Note: the PDK is modified. The flow below ran on IHP SG13G2 with a modified .lib file, in which the cells' delays, pin capacitances and power were randomly rescaled. The results are therefore not those of the original IHP SG13G2. The other PDK files (.lef, .gds, wire RC) are unchanged.

**src/rtl/cordic_pkg.sv**
```systemverilog
// Shared widths, constants and arctangent table for the pipelined CORDIC sin/cos.
package cordic_pkg;

    localparam int unsigned IO_W     = 16;
    localparam int unsigned INT_W    = 18;
    localparam int unsigned ITER_DEF = 16;
    localparam int unsigned Z_SHIFT  = 2;      // Q2.13 angle -> 2^15 internal z scale

    localparam int K_FIX    = 39797;           // round(0.6072529 * 2^16)
    localparam int SAT_MAX  = 16384;           // +1.0 in Q1.14

    localparam logic signed [IO_W-1:0] PI_Q13      = 16'sh6488;
    localparam logic signed [IO_W-1:0] HALF_PI_Q13 = 16'sh3244;
    localparam int                     PI_Z        = 25736 * 4;

    typedef logic signed [INT_W-1:0] dat_t;

    typedef struct packed {
        dat_t x;
        dat_t y;
        dat_t z;
        logic neg;
    } cordic_stage_t;

    // round(atan(2^-i) * 2^15); zero beyond the representable range
    function automatic dat_t atan_lut(input int unsigned i);
        dat_t r;
        case (i)
            0:       r = 18'sd25736;
            1:       r = 18'sd15193;
            2:       r = 18'sd8027;
            3:       r = 18'sd4075;
            4:       r = 18'sd2045;
            5:       r = 18'sd1024;
            6:       r = 18'sd512;
            7:       r = 18'sd256;
            8:       r = 18'sd128;
            9:       r = 18'sd64;
            10:      r = 18'sd32;
            11:      r = 18'sd16;
            12:      r = 18'sd8;
            13:      r = 18'sd4;
            14:      r = 18'sd2;
            15:      r = 18'sd1;
            default: r = 18'sd0;
        endcase
        return r;
    endfunction

endpackage

```
**src/rtl/cordic_stage.sv**
```systemverilog
// One registered CORDIC micro-rotation with shift index SHIFT.
module cordic_stage
    import cordic_pkg::*;
#(
    parameter int unsigned SHIFT = 0
) (
    input  logic          clk,
    input  logic          rst,
    input  logic          valid_in,
    input  cordic_stage_t stage_i,
    output logic          valid_out,
    output cordic_stage_t stage_o
);

    localparam dat_t ATAN = atan_lut(SHIFT);

    cordic_stage_t stage_d, stage_q;
    logic          vld_d, vld_q;
    dat_t          x_in, y_in, z_in, x_sh, y_sh;

    // rotate toward z = 0
    always_comb begin
        stage_d = stage_i;
        vld_d   = valid_in;
        x_in    = stage_i.x;
        y_in    = stage_i.y;
        z_in    = stage_i.z;
        x_sh    = x_in >>> SHIFT;
        y_sh    = y_in >>> SHIFT;
        if (!z_in[INT_W-1]) begin
            stage_d.x = x_in - y_sh;
            stage_d.y = y_in + x_sh;
            stage_d.z = z_in - ATAN;
        end else begin
            stage_d.x = x_in + y_sh;
            stage_d.y = y_in - x_sh;
            stage_d.z = z_in + ATAN;
        end
    end

    always_ff @(posedge clk) begin
        if (rst) begin
            stage_q <= '0;
            vld_q   <= 1'b0;
        end else begin
            stage_q <= stage_d;
            vld_q   <= vld_d;
        end
    end

    assign stage_o   = stage_q;
    assign valid_out = vld_q;

endmodule

```
**src/rtl/cordic_main.sv**
```systemverilog
// Fully pipelined rotation-mode CORDIC producing Q1.14 cos/sin from a Q2.13 angle.
module cordic_main
    import cordic_pkg::*;
#(
    parameter int unsigned ITER = ITER_DEF
) (
    input  logic            clk,
    input  logic            rst,
    input  logic [IO_W-1:0] angle,
    input  logic            valid_in,
    output logic [IO_W-1:0] cos_out,
    output logic [IO_W-1:0] sin_out,
    output logic            valid_out
);

    logic signed [IO_W-1:0] ang_d, ang_q;
    logic                   ang_vld_d, ang_vld_q;
    cordic_stage_t          fold_d, fold_q;
    logic                   fold_vld_d, fold_vld_q;
    logic        [IO_W-1:0] cos_d, cos_q, sin_d, sin_q;
    logic                   vout_d, vout_q;
    dat_t                   z_ext;

    cordic_stage_t pipe [ITER+1];
    logic          vld  [ITER+1];

    // negate, round to 2^14 scale and clamp to +/-1.0
    function automatic logic [IO_W-1:0] scale_out(input dat_t v, input logic neg);
        logic signed [INT_W:0] w;
        w = (INT_W+1)'(v);
        if (neg) w = -w;
        w = (w + (INT_W+1)'(2)) >>> 2;
        if (w > (INT_W+1)'(SAT_MAX))       w = (INT_W+1)'(SAT_MAX);
        else if (w < (INT_W+1)'(-SAT_MAX)) w = (INT_W+1)'(-SAT_MAX);
        return IO_W'(w);
    endfunction

    // capture input, then fold into [-pi/2, pi/2] using cos/sin(a -/+ pi) = -cos/sin(a)
    always_comb begin
        ang_d      = $signed(angle);
        ang_vld_d  = valid_in;
        z_ext      = dat_t'(ang_q) <<< Z_SHIFT;
        fold_vld_d = ang_vld_q;
        fold_d     = '{x: dat_t'(K_FIX), y: '0, z: z_ext, neg: 1'b0};
        if (ang_q > HALF_PI_Q13) begin
            fold_d.z   = z_ext - dat_t'(PI_Z);
            fold_d.neg = 1'b1;
        end else if (ang_q < -HALF_PI_Q13) begin
            fold_d.z   = z_ext + dat_t'(PI_Z);
            fold_d.neg = 1'b1;
        end
    end

    assign pipe[0] = fold_q;
    assign vld[0]  = fold_vld_q;

    for (genvar g = 0; g < int'(ITER); g++) begin : g_stage
        cordic_stage #(
            .SHIFT(g)
        ) u_stage (
            .clk      (clk),
            .rst      (rst),
            .valid_in (vld[g]),
            .stage_i  (pipe[g]),
            .valid_out(vld[g+1]),
            .stage_o  (pipe[g+1])
        );
    end

    // outputs update only on valid results and hold otherwise
    always_comb begin
        cos_d  = cos_q;
        sin_d  = sin_q;
        vout_d = vld[ITER];
        if (vld[ITER]) begin
            cos_d = scale_out(pipe[ITER].x, pipe[ITER].neg);
            sin_d = scale_out(pipe[ITER].y, pipe[ITER].neg);
        end
    end

    always_ff @(posedge clk) begin
        if (rst) begin
            ang_q      <= '0;
            ang_vld_q  <= 1'b0;
            fold_q     <= '0;
            fold_vld_q <= 1'b0;
            cos_q      <= '0;
            sin_q      <= '0;
            vout_q     <= 1'b0;
        end else begin
            ang_q      <= ang_d;
            ang_vld_q  <= ang_vld_d;
            fold_q     <= fold_d;
            fold_vld_q <= fold_vld_d;
            cos_q      <= cos_d;
            sin_q      <= sin_d;
            vout_q     <= vout_d;
        end
    end

    assign cos_out   = cos_q;
    assign sin_out   = sin_q;
    assign valid_out = vout_q;

endmodule

```
**config.mk**
```make
export PLATFORM = ihp-sg13g2
export DESIGN_NAME = cordic_main
export DESIGN_NICKNAME = d
export VERILOG_FILES = /design/src/rtl/cordic_pkg.sv /design/src/rtl/cordic_stage.sv /design/src/rtl/cordic_main.sv
export SDC_FILE = /design/constraint.sdc
export NUM_CORES = 2
export LEC_CHECK = 0
export ABC_AREA = 1
export BUFFER_PORTS_ARGS = -buffer_cell sg13g2_buf_2
export CORE_UTILIZATION = 60
export CTS_CLUSTER_SIZE = 6
export DETAILED_ROUTE_END_ITERATION = 8
export LIB_FILES = /design/modified/sg13g2_stdcell_typ_1p20V_25C.lib
export PLACE_DENSITY = 0.81
export SLEW_MARGIN = 20
export SYNTH_ARGS = -nofsm -noshare
export SYNTH_HDL_FRONTEND = slang
export SYNTH_SLANG_ARGS = --single-unit
```
**constraint.sdc**
```tcl
create_clock -name clk -period 5.05 [get_ports clk]
set_clock_uncertainty 0.2 [all_clocks]
set_input_delay 1.2625 -clock clk [delete_from_list [all_inputs] [get_ports clk]]
set_output_delay 1.2625 -clock clk [all_outputs]
set_load 0.01 [all_outputs]
```
**ihp-sg13g2_excerpts/config.mk**
```make
# Some lines of ihp-sg13g2/config.mk
# A value set with ?= is a default, which the design's own settings replace.
export DONT_USE_CELLS += \
sg13g2_lgcp_1 \
sg13g2_sighold \
sg13g2_slgcp_1 \
sg13g2_dfrbp_2
export CORE_MARGIN ?= 17.5
export PLACE_DENSITY ?= 0.65
export MIN_ROUTING_LAYER    ?= Metal2
export MAX_ROUTING_LAYER    ?= Metal5
```
**ihp-sg13g2_excerpts/tech.lef**
```lef
# Some lines of ihp-sg13g2/lef/sg13g2_tech.lef
LAYER Metal1
  TYPE ROUTING ;
  DIRECTION HORIZONTAL ;
  PITCH 0.42 ;
  WIDTH 0.16 ;
END Metal1
LAYER Metal2
  TYPE ROUTING ;
  DIRECTION VERTICAL ;
  PITCH 0.48 ;
  WIDTH 0.20 ;
END Metal2
LAYER Metal3
  TYPE ROUTING ;
  DIRECTION HORIZONTAL ;
  PITCH 0.42 ;
  WIDTH 0.20 ;
END Metal3
LAYER Metal4
  TYPE ROUTING ;
  DIRECTION VERTICAL ;
  PITCH 0.48 ;
  WIDTH 0.20 ;
END Metal4
LAYER Metal5
  TYPE ROUTING ;
  DIRECTION HORIZONTAL ;
  PITCH 0.42 ;
  WIDTH 0.20 ;
END Metal5
# Some lines of ihp-sg13g2/lef/sg13g2_stdcell.lef
SITE CoreSite
  CLASS CORE ;
  SIZE 0.48 BY 3.78 ;
END CoreSite
```
**ihp-sg13g2_excerpts/setRC.tcl**
```tcl
# Some lines of ihp-sg13g2/setRC.tcl
# Resistance in kohm and capacitance in pF, per um of wire. Final timing uses extracted values instead.
set_layer_rc -layer Metal2 -resistance 2.53519E-03 -capacitance 1.69121E-04
set_layer_rc -layer Metal3 -resistance 1.54329E-03 -capacitance 1.82832E-04
set_layer_rc -layer Metal4 -resistance 6.31424E-04 -capacitance 1.66454E-04
set_layer_rc -layer Metal5 -resistance 6.84051E-04 -capacitance 8.57431E-05
set_wire_rc -signal -resistance 2.07259E-03 -capacitance 1.73072E-04
set_wire_rc -clock -resistance 2.48603E-03 -capacitance 1.44812E-04
```
**ihp-sg13g2_excerpts/modified/cells.lib**
```liberty
/* modified .lib: these are not the original PDK's values */
/* Excerpt of the modified library that the flow read. It holds, for a selection of cell families,
   the type with the most total area after synthesis. Some cells of the worst setup path after
   layout are included. Delay tables are given for some arcs of that path, cut to the rows and
   columns near its slews and loads. The other tables are samples, cut to their first index points.
   Other cells, attributes and tables are omitted. */
/* /design/modified/sg13g2_stdcell_typ_1p20V_25C.lib (modified) */
library (sg13g2_stdcell_typ_1p20V_25C) {
  delay_model : table_lookup;
  capacitive_load_unit (1,pf);
  leakage_power_unit : "1pW";
  time_unit : "1ns";
  voltage_unit : "1V";
  nom_voltage : 1.2;
  power_lut_template (POWER_7x7ds1) {
    variable_1 : input_transition_time;
    variable_2 : total_output_net_capacitance;
  }
  lu_table_template (TIMING_DELAY_7x7ds1) {
    variable_1 : input_net_transition;
    variable_2 : total_output_net_capacitance;
  }
  power_lut_template (passive_POWER_7x1ds1) {
    variable_1 : input_transition_time;
  }
  cell (sg13g2_a21oi_1) {
    area : 9.072;
    cell_leakage_power : 120.201;
    pin (Y) {
      direction : "output";
      function : "!((A1*A2)+B1)";
      max_capacitance : 0.3;
      timing () {
        related_pin : "A1";
        timing_sense : negative_unate;
        timing_type : combinational;
        cell_rise (TIMING_DELAY_7x7ds1) {
          index_1 ("0.0186, 0.0966");
          index_2 ("0.001, 0.0234");
          values ( \
            "0.0774018, 0.29486", \
            "0.119869, 0.348417" \
          );
        }
      }
    }
    pin (A1) {
      direction : "input";
      capacitance : 0.00280295;
    }
    pin (A2) {
      direction : "input";
      capacitance : 0.00283603;
    }
    pin (B1) {
      direction : "input";
      capacitance : 0.00267681;
    }
  }
  cell (sg13g2_and3_1) {
    area : 12.7008;
    cell_leakage_power : 131.996;
    pin (X) {
      direction : "output";
      function : "(A*B*C)";
      max_capacitance : 0.3;
      timing () {
        related_pin : "A";
        timing_sense : positive_unate;
        timing_type : combinational;
        cell_rise (TIMING_DELAY_7x7ds1) {
          index_1 ("0.0186, 0.0966, 0.174");
          index_2 ("0.001, 0.0234, 0.039");
          values ( \
            "0.0988904, 0.182059, 0.230418", \
            "0.13387, 0.2176, 0.266276", \
            "0.159334, 0.244752, 0.293453" \
          );
        }
      }
    }
    pin (A) {
      direction : "input";
      capacitance : 0.00197786;
    }
    pin (B) {
      direction : "input";
      capacitance : 0.00196124;
    }
    pin (C) {
      direction : "input";
      capacitance : 0.00196753;
    }
  }
  cell (sg13g2_buf_1) {
    area : 7.2576;
    cell_leakage_power : 154.444;
    pin (X) {
      direction : "output";
      function : "A";
      max_capacitance : 0.3;
      timing () {
        related_pin : "A";
        timing_sense : positive_unate;
        timing_type : combinational;
        cell_rise (TIMING_DELAY_7x7ds1) {
          index_1 ("0.3294, 0.6408");
          index_2 ("0.0234, 0.039, 0.0648");
          values ( \
            "0.229056, 0.27819, 0.359111", \
            "0.281379, 0.330092, 0.41091" \
          );
        }
      }
    }
    pin (A) {
      direction : "input";
      capacitance : 0.002535;
    }
  }
  cell (sg13g2_dfrbpq_1) {
    area : 48.9888;
    cell_leakage_power : 699.407;
    pin (Q) {
      direction : "output";
      function : "IQ";
      max_capacitance : 0.3;
      timing () {
        related_pin : "CLK";
        timing_sense : non_unate;
        timing_type : rising_edge;
        cell_fall (TIMING_DELAY_7x7ds1) {
          index_1 ("0.0186, 0.0966");
          index_2 ("0.001, 0.0234, 0.039");
          values ( \
            "0.209828, 0.2844, 0.331474", \
            "0.260976, 0.33572, 0.38298" \
          );
        }
      }
    }
    pin (CLK) {
      direction : "input";
      capacitance : 0.00304665;
      internal_power () {
        rise_power (passive_POWER_7x1ds1) {
          index_1 ("0.0186, 0.0966, 0.174");
          values ( \
            "0.00673855, 0.0065029, 0.00651901" \
          );
        }
      }
    }
    pin (D) {
      direction : "input";
      capacitance : 0.00156158;
    }
    pin (RESET_B) {
      direction : "input";
      capacitance : 0.00559533;
    }
    ff (IQ,IQN) {
      clear : "RESET_B'";
      clocked_on : "CLK";
      next_state : "D";
    }
  }
  cell (sg13g2_inv_1) {
    area : 5.4432;
    cell_leakage_power : 90.0946;
    pin (Y) {
      direction : "output";
      function : "!(A)";
      max_capacitance : 0.3;
      timing () {
        related_pin : "A";
        timing_sense : negative_unate;
        timing_type : combinational;
        cell_rise (TIMING_DELAY_7x7ds1) {
          index_1 ("0.0186, 0.0966");
          index_2 ("0.001, 0.0234");
          values ( \
            "0.0242663, 0.100178", \
            "0.0470034, 0.150307" \
          );
        }
      }
    }
    pin (A) {
      direction : "input";
      capacitance : 0.00289612;
    }
  }
  cell (sg13g2_nand2_1) {
    area : 7.2576;
    cell_leakage_power : 97.4947;
    pin (Y) {
      direction : "output";
      function : "!(A*B)";
      max_capacitance : 0.3;
      internal_power () {
        related_pin : "B";
        rise_power (POWER_7x7ds1) {
          index_1 ("0.0186, 0.0966, 0.174");
          index_2 ("0.001, 0.0234");
          values ( \
            "0.00132352, 0.00142363", \
            "0.00122002, 0.00133127", \
            "0.00129895, 0.00128942" \
          );
        }
      }
    }
    pin (A) {
      direction : "input";
      capacitance : 0.00230874;
    }
    pin (B) {
      direction : "input";
      capacitance : 0.0023825;
    }
  }
  cell (sg13g2_nand2b_1) {
    area : 9.072;
    pin (Y) {
      direction : "output";
      function : "!(!A_N*B)";
      max_capacitance : 0.3;
      timing () {
        related_pin : "B";
        timing_sense : negative_unate;
        timing_type : combinational;
        cell_fall (TIMING_DELAY_7x7ds1) {
          index_1 ("0.0186, 0.0966, 0.174");
          index_2 ("0.001, 0.0234");
          values ( \
            "0.049212, 0.172258", \
            "0.0795198, 0.218356", \
            "0.0980537, 0.25848" \
          );
        }
      }
    }
    pin (A_N) {
      direction : "input";
      capacitance : 0.00179374;
    }
    pin (B) {
      direction : "input";
      capacitance : 0.0024203;
    }
  }
  cell (sg13g2_nor2_1) {
    area : 7.2576;
    cell_leakage_power : 121.068;
    pin (Y) {
      direction : "output";
      function : "!(A+B)";
      max_capacitance : 0.3;
    }
    pin (A) {
      direction : "input";
      capacitance : 0.00319271;
    }
    pin (B) {
      direction : "input";
      capacitance : 0.00306501;
    }
  }
  cell (sg13g2_nor2_2) {
    area : 10.8864;
    pin (Y) {
      direction : "output";
      function : "!(A+B)";
      max_capacitance : 0.3;
      timing () {
        related_pin : "A";
        timing_sense : negative_unate;
        timing_type : combinational;
        cell_rise (TIMING_DELAY_7x7ds1) {
          index_1 ("0.0186, 0.0966, 0.174, 0.3294");
          index_2 ("0.001, 0.0234");
          values ( \
            "0.0531827, 0.143374", \
            "0.0846829, 0.184812", \
            "0.100697, 0.216986", \
            "0.119666, 0.267952" \
          );
        }
      }
    }
    pin (A) {
      direction : "input";
      capacitance : 0.00609349;
    }
    pin (B) {
      direction : "input";
      capacitance : 0.00588454;
    }
  }
  cell (sg13g2_o21ai_1) {
    area : 9.072;
    cell_leakage_power : 121.574;
    pin (Y) {
      direction : "output";
      function : "!((A1+A2)*B1)";
      max_capacitance : 0.3;
      timing () {
        related_pin : "A1";
        timing_sense : negative_unate;
        timing_type : combinational;
        cell_rise (TIMING_DELAY_7x7ds1) {
          index_1 ("0.0186, 0.0966");
          index_2 ("0.001, 0.0234");
          values ( \
            "0.0728572, 0.243753", \
            "0.10393, 0.279075" \
          );
        }
      }
      internal_power () {
        related_pin : "B1";
        rise_power (POWER_7x7ds1) {
          index_1 ("0.0186, 0.0966");
          index_2 ("0.001, 0.0234, 0.039");
          values ( \
            "0.00160531, 0.00209212, 0.00208489", \
            "0.00145993, 0.00186839, 0.00190533" \
          );
        }
      }
    }
    pin (A1) {
      direction : "input";
      capacitance : 0.00296696;
    }
    pin (A2) {
      direction : "input";
      capacitance : 0.00293973;
    }
    pin (B1) {
      direction : "input";
      capacitance : 0.00282447;
    }
  }
  cell (sg13g2_or2_1) {
    area : 9.072;
    cell_leakage_power : 104.554;
    pin (X) {
      direction : "output";
      function : "(A+B)";
      max_capacitance : 0.3;
      timing () {
        related_pin : "B";
        timing_sense : positive_unate;
        timing_type : combinational;
        cell_fall (TIMING_DELAY_7x7ds1) {
          index_1 ("0.0186, 0.0966, 0.174");
          index_2 ("0.001, 0.0234");
          values ( \
            "0.0989187, 0.173414", \
            "0.135674, 0.211164", \
            "0.161742, 0.238975" \
          );
        }
      }
    }
    pin (A) {
      direction : "input";
      capacitance : 0.00261688;
    }
    pin (B) {
      direction : "input";
      capacitance : 0.00243495;
    }
  }
  cell (sg13g2_tiehi) {
    area : 7.2576;
    cell_leakage_power : 76.0666;
    pin (L_HI) {
      direction : "output";
      function : "1";
    }
  }
  cell (sg13g2_xnor2_1) {
    area : 14.5152;
    cell_leakage_power : 167.5;
    pin (Y) {
      direction : "output";
      function : "!(A^B)";
      max_capacitance : 0.3;
      timing () {
        related_pin : "B";
        timing_sense : non_unate;
        timing_type : combinational;
        cell_rise (TIMING_DELAY_7x7ds1) {
          index_1 ("0.0966, 0.174, 0.3294");
          index_2 ("0.001, 0.0234");
          values ( \
            "0.148615, 0.425959", \
            "0.183579, 0.493479", \
            "0.2309, 0.611681" \
          );
        }
      }
    }
    pin (A) {
      direction : "input";
      capacitance : 0.00612775;
    }
    pin (B) {
      direction : "input";
      capacitance : 0.00554626;
    }
  }
}
```
(results with the modified .lib)
* Use of the excerpt's cells after synthesis *
instances and area
  cell type                      count  area (sq um)
  dfrbpq_1                       883    43257.1
  nand2_1                        1987   14420.9
  o21ai_1                        903    8192.0
  inv_1                          1204   6553.6
  xnor2_1                        435    6314.1
  a21oi_1                        429    3891.9
  nand2b_1                       391    3547.2
  nor2_1                         307    2228.1
  buf_1                          288    2090.2
  and3_1                         147    1867.0
  or2_1                          100    907.2
  nor2_2                         12     130.6
  tiehi                          1      7.3
  types not in the excerpt (26)  1286   13297.7
  all cells                      8373   106704.8

* Slew, load and delay along the final worst setup path *
Extracted parasitics: loads include the wires, and delays are computed at the effective capacitance, not at the whole load.

start of the path
  path kind = reg-to-reg
  launch clock arrival = 0.4919 ns

arcs
  cell type         pins      edge in and out  wire delay to the input (ns)  input slew (ns)  fanout  load capacitance (pF)  arc delay (ns)  arrival at the output (ns)
  dfrbpq_1          CLK -> Q  rise -> fall     0.0000                        0.0255           2       0.0083                 0.2386          0.7305
  o21ai_1           A1 -> Y   fall -> rise     0.0001                        0.0467           2       0.0097                 0.1511          0.8817
  xnor2_1           B -> Y    rise -> rise     0.0001                        0.1404           2       0.0148                 0.3510          1.2328
  nand2_2           A -> Y    rise -> fall     0.0002                        0.3137           2       0.0166                 0.1774          1.4103
  nor2_2            A -> Y    fall -> rise     0.0002                        0.1355           2       0.0131                 0.1512          1.5617
  nand2_2           A -> Y    rise -> fall     0.0002                        0.1366           2       0.0144                 0.1219          1.6838
  nor2_2            A -> Y    fall -> rise     0.0001                        0.1048           2       0.0118                 0.1356          1.8194
  nand2_2           B -> Y    rise -> fall     0.0001                        0.1263           2       0.0129                 0.1217          1.9412
  nor2_2            A -> Y    fall -> rise     0.0001                        0.0766           3       0.0168                 0.1454          2.0867
  nand3_1           B -> Y    rise -> fall     0.0002                        0.1229           3       0.0186                 0.2620          2.3489
  nand2b_2          A_N -> Y  fall -> fall     0.0002                        0.2688           2       0.0138                 0.2627          2.6118
  nor2b_2           A -> Y    fall -> rise     0.0002                        0.1211           2       0.0169                 0.1477          2.7596
  [... 2 more ...]  --        --               --                            --               --      --                     --              --
  nand2_2           A -> Y    rise -> fall     0.0002                        0.1218           2       0.0076                 0.0926          3.1147
  or2_1             B -> X    fall -> fall     0.0000                        0.0890           3       0.0168                 0.1852          3.3000
  nand2_2           A -> Y    fall -> rise     0.0001                        0.0799           2       0.0059                 0.0573          3.3574
  nand2b_1          B -> Y    rise -> fall     0.0000                        0.0479           1       0.0037                 0.0760          3.4334
  inv_1             A -> Y    fall -> rise     0.0000                        0.0570           1       0.0032                 0.0441          3.4776
  nand3_1           C -> Y    rise -> fall     0.0000                        0.0336           1       0.0046                 0.1094          3.5870
  o21ai_1           A2 -> Y   fall -> rise     0.0000                        0.0904           7       0.0299                 0.3200          3.9071
  buf_1             A -> X    rise -> rise     0.0002                        0.3459           8       0.0484                 0.3100          4.2173
  nand2b_2          B -> Y    rise -> fall     0.0008                        0.2292           1       0.0031                 0.0953          4.3134
  nand2_1           A -> Y    fall -> rise     0.0000                        0.0713           1       0.0034                 0.0592          4.3726
  nand2_1           A -> Y    rise -> fall     0.0000                        0.0517           1       0.0080                 0.0933          4.4659
  inv_1             A -> Y    fall -> rise     0.0001                        0.0824           1       0.0062                 0.0654          4.5315

at the end point
  arrival = 4.5316 ns
  data required time = 5.1664 ns
  setup slack = 0.6348 ns

(results with the modified .lib)
==> out/metrics.yaml <==
sta:
  setup_viol: 0
  layout_min_cycle_time_ns: 4.42
  finalSetupTns_ns: 0
  timing.final.max_slew_violations: 0
  rsz0062_at_grt: "false"
  fmax_mhz: 226
  tightest_slew_ns: 0.510
  relSlewSlack_pct: 79.7
  hold_viol_final: 0
  fin_crit_sh_pct: 87.4
  holdWs_ns: 0.136
  drv_fanout: 1
cells_and_area:
  multi_input_area_um2: 52700
  seq_area_um2: 43300
  nets: 9376
  n_fill_cell: 8766
  post_route_cells_drive_above_1_share_pct: 5.00
  syn_to_final_growth_pct: 13.6
  fin_util_pct: 68.5
clocking:
  clock_path_buffers: 4
  postCtsHoldBufs: 0
  cts_tree: "done"
  ctsResizeCount: 0
  cts_setup_buffers: 0
  clk_pin_slew_ns: 0.03
  htreeDepth: 5
  cts_root_buf: "buf_16"
  clkSinkCount: 883
  clock_latency_ns: 0.49
  cts_made_buffers: 197
yosys:
  synth_top_area_cell: "dfrbpq_1"
  synth_simple_gate_area_share_pct: 30.9
  ys_ff_latch: 883
  synth_compound_area_share_pct: 12.0
  synth_area_leaders: "dfrbpq_1 41%, nand2_1 14%, o21ai_1 7.7%, inv_1 6.1%, xnor2_1 5.9%"
  ys_types: 39
  synth_comb_area_leader: "simple AND/OR/NAND/NOR gates"
  syn_area_per_cell_um2: 12.7
  synth_area_um2: 107000
  ys_seq_area_share_pct: 40.5
  yosysTopAreaCellShare_pct: 40.5
  ys_warn_count: 1
  synth_commonest_cells: "1987 x nand2_1, 1204 x inv_1, 903 x o21ai_1, 883 x dfrbpq_1, 446 x nand3_1"
  synth.most_common_cell: "nand2_1"
  ys.flop_type: "dfrbpq_1"
  synthXorXnorAreaFrac_pct: 6.49
  netlist_instances: 8373
  synthMuxAreaShare_pct: 0
critical_path:
  reg2reg_slack_ns: 0.63
  crit_path_end_kind: "flop"
  critPathMaxFanout: 8
  cp.required_ns: 5.17
  crit_type: "reg -> reg"
  cp-start-kind: "flop"
  worst_ep_arrival_time_ns: 4.53
detailed_routing:
  drc: 0
  metal2Wirelength_mm: 101
  ant_nets: 0
  route.metal3.wl_mm: 71.4
  viasPerCell: 5.57
  drt_wl_total_mm: 184
  drt-wirelength-per-cell_um: 19.7
  dr.pass1.iters: 9
  vias: 52200
  first_iter_violations: 3270
  wl_metal4_mm: 11.7
power:
  p_int_mw: 17.7
  p_leak_nw: 5420
  total_power_mw: 31.1
  ir_drop_v: 0.0174
  combPwrFrac_pct: 47.0
  power.switching_mw: 13.4
  switching_share_pct: 43.0
  power_density_nw_per_um2: 256
  pwr-share-seq_pct: 28.3
  clkPwrFrac_pct: 24.7
placement:
  place.gp.congestion: 0.466
  dp_hpwl_mm: 144
  portBuffers: 51
floorplanning:
  die-area_um2: 209000
  rows: 111
  die_h_um: 457
  die_x_um: 457
  taps: 0
  start_util_pct: 60.3
  io_pins: 52
  design.core.area_um2: 177000
status:
  status: "finished, violations left"
  violations: "max-fanout violations"
global_routing:
  grt_max_degree: 17
  grt_usage_pct: 11.2
  grt_pass1_wl_mm: 295
  antenna_found_initial: 3
  overflow: 0
  grt_pass1_vias: 48800
flow_run:
  drv_cap: 0
min_path:
  hp-class: "reg -> reg"
-- power by group through the flow --
stage / Combinational, mW / Clock [mW] / Sequential, mW
2_1_floorplan: 11.8 / 0 / 8.27
3_3_place_gp: 13.6 / 0 / 8.80
3_5_place_dp: 14.2 / 0 / 8.84
4_1_cts: 14.4 / 7.74 / 8.81
5_1_grt: 16.7 / 8.03 / 8.98
6_report: 14.6 / 7.67 / 8.80
-- layout by cell type (no fill, tap or decap), types with 5 or more instances in the layout --
cell type,synthesis,layout
nor2b_1,139,139
and3_1,147,147
xor2_1,42,42
nor2_2,12,12
nor4_1,9,9
nand2b_1,391,391
inv_1,1204,1204
a21o_1,53,53
tiehi,1,883
nand3b_1,28,28
nand3_1,446,446
nor3_1,35,35
a21oi_1,429,429
inv_2,25,25
o21ai_1,903,903
nand2b_2,18,18
dfrbpq_1,883,883
or2_1,100,100
nand2_2,124,124
buf_16,4,209
nor2b_2,6,6
xnor2_1,435,435
nand2_1,1987,1987
nand4_1,52,52
buf_2,80,57
nor2_1,307,307
and2_1,153,153
a21oi_2,5,5
buf_1,288,271
-- critical path: stages, from the launching register on --
cell	delay (ns)
dfrbpq_1	0.24
o21ai_1	0.15
xnor2_1	0.35
nand2_2	0.18
nor2_2	0.15
nand2_2	0.12
nor2_2	0.14
nand2_2	0.12
nor2_2	0.15
nand3_1	0.26
nand2b_2	0.26
nor2b_2	0.15
nand2_2	0.12
nor2b_2	0.14
nand2_2	0.09
or2_1	0.19
nand2_2	0.06
nand2b_1	0.08
inv_1	0.04
nand3_1	0.11
o21ai_1	0.32
buf_1	0.31
nand2b_2	0.10
nand2_1	0.06
nand2_1	0.09
inv_1	0.07
-- layer usage --
metal   up-vias  GRT usage (%)  part of all wire (%)
Metal1    27900              -                     -
Metal2    22500           29.7                    55
Metal3     1818           16.0                    39
Metal4       20          0.304                   6.3
Metal5        -              0                 0.089
-- cell type report --
type	count	area share (%)
clock inverters	1	0.00898
multi-input cells	5829	43.5
diodes	2	0.00898
clock buffers	210	7.83
flip-flops and latches	883	35.7
inverters	1236	5.64
tie cells	883	5.29
repair buffers	327	2.04
-- metrics by stage --
| step | setup WS (ns) | cell area (µm²) | instances |
|---|---|---|---|
| floorplan | 1.46 | 113000 | 9255 |
| global placement | 0.976 | 112000 | 9158 |
| detailed placement | 0.863 | 112000 | 9158 |
| CTS | 0.668 | 121000 | 9369 |
| global route | 0.305 | 121000 | 9369 |
| finish | 0.635 | 121000 | 9371 |
-- path summary, 6_finish.rpt --
kind	cells past startpoint	from	to
max	25	g_stage[15].u_stage.stage_o[38]	cos_out[9]
min	1	g_stage[7].u_stage.stage_o[2]	g_stage[8].u_stage.stage_o[2]
min reg2reg	1	g_stage[7].u_stage.stage_o[2]	g_stage[8].u_stage.stage_o[2]
max reg2reg	25	g_stage[15].u_stage.stage_o[38]	cos_out[9]
-- cells by family after synthesis --
kind of cell / Yosys count
AND/OR/NAND/NOR: 3961
buffers and inverters: 1660
AO/OA/AOI/OAI: 1391
flip-flops: 883
XOR/XNOR: 477
other: 1
-- registers in the layout, indices dropped and copies added, names as in the netlist --
register                   flops
ang_q                         16
ang_vld_q                      1
cos_out                       16
fold_q                        17
fold_vld_q                     1
g_stage.u_stage.stage_o      799
g_stage.u_stage.valid_out     16
sin_out                       16
valid_out                      1
Power figures use the tool's default switching activity.
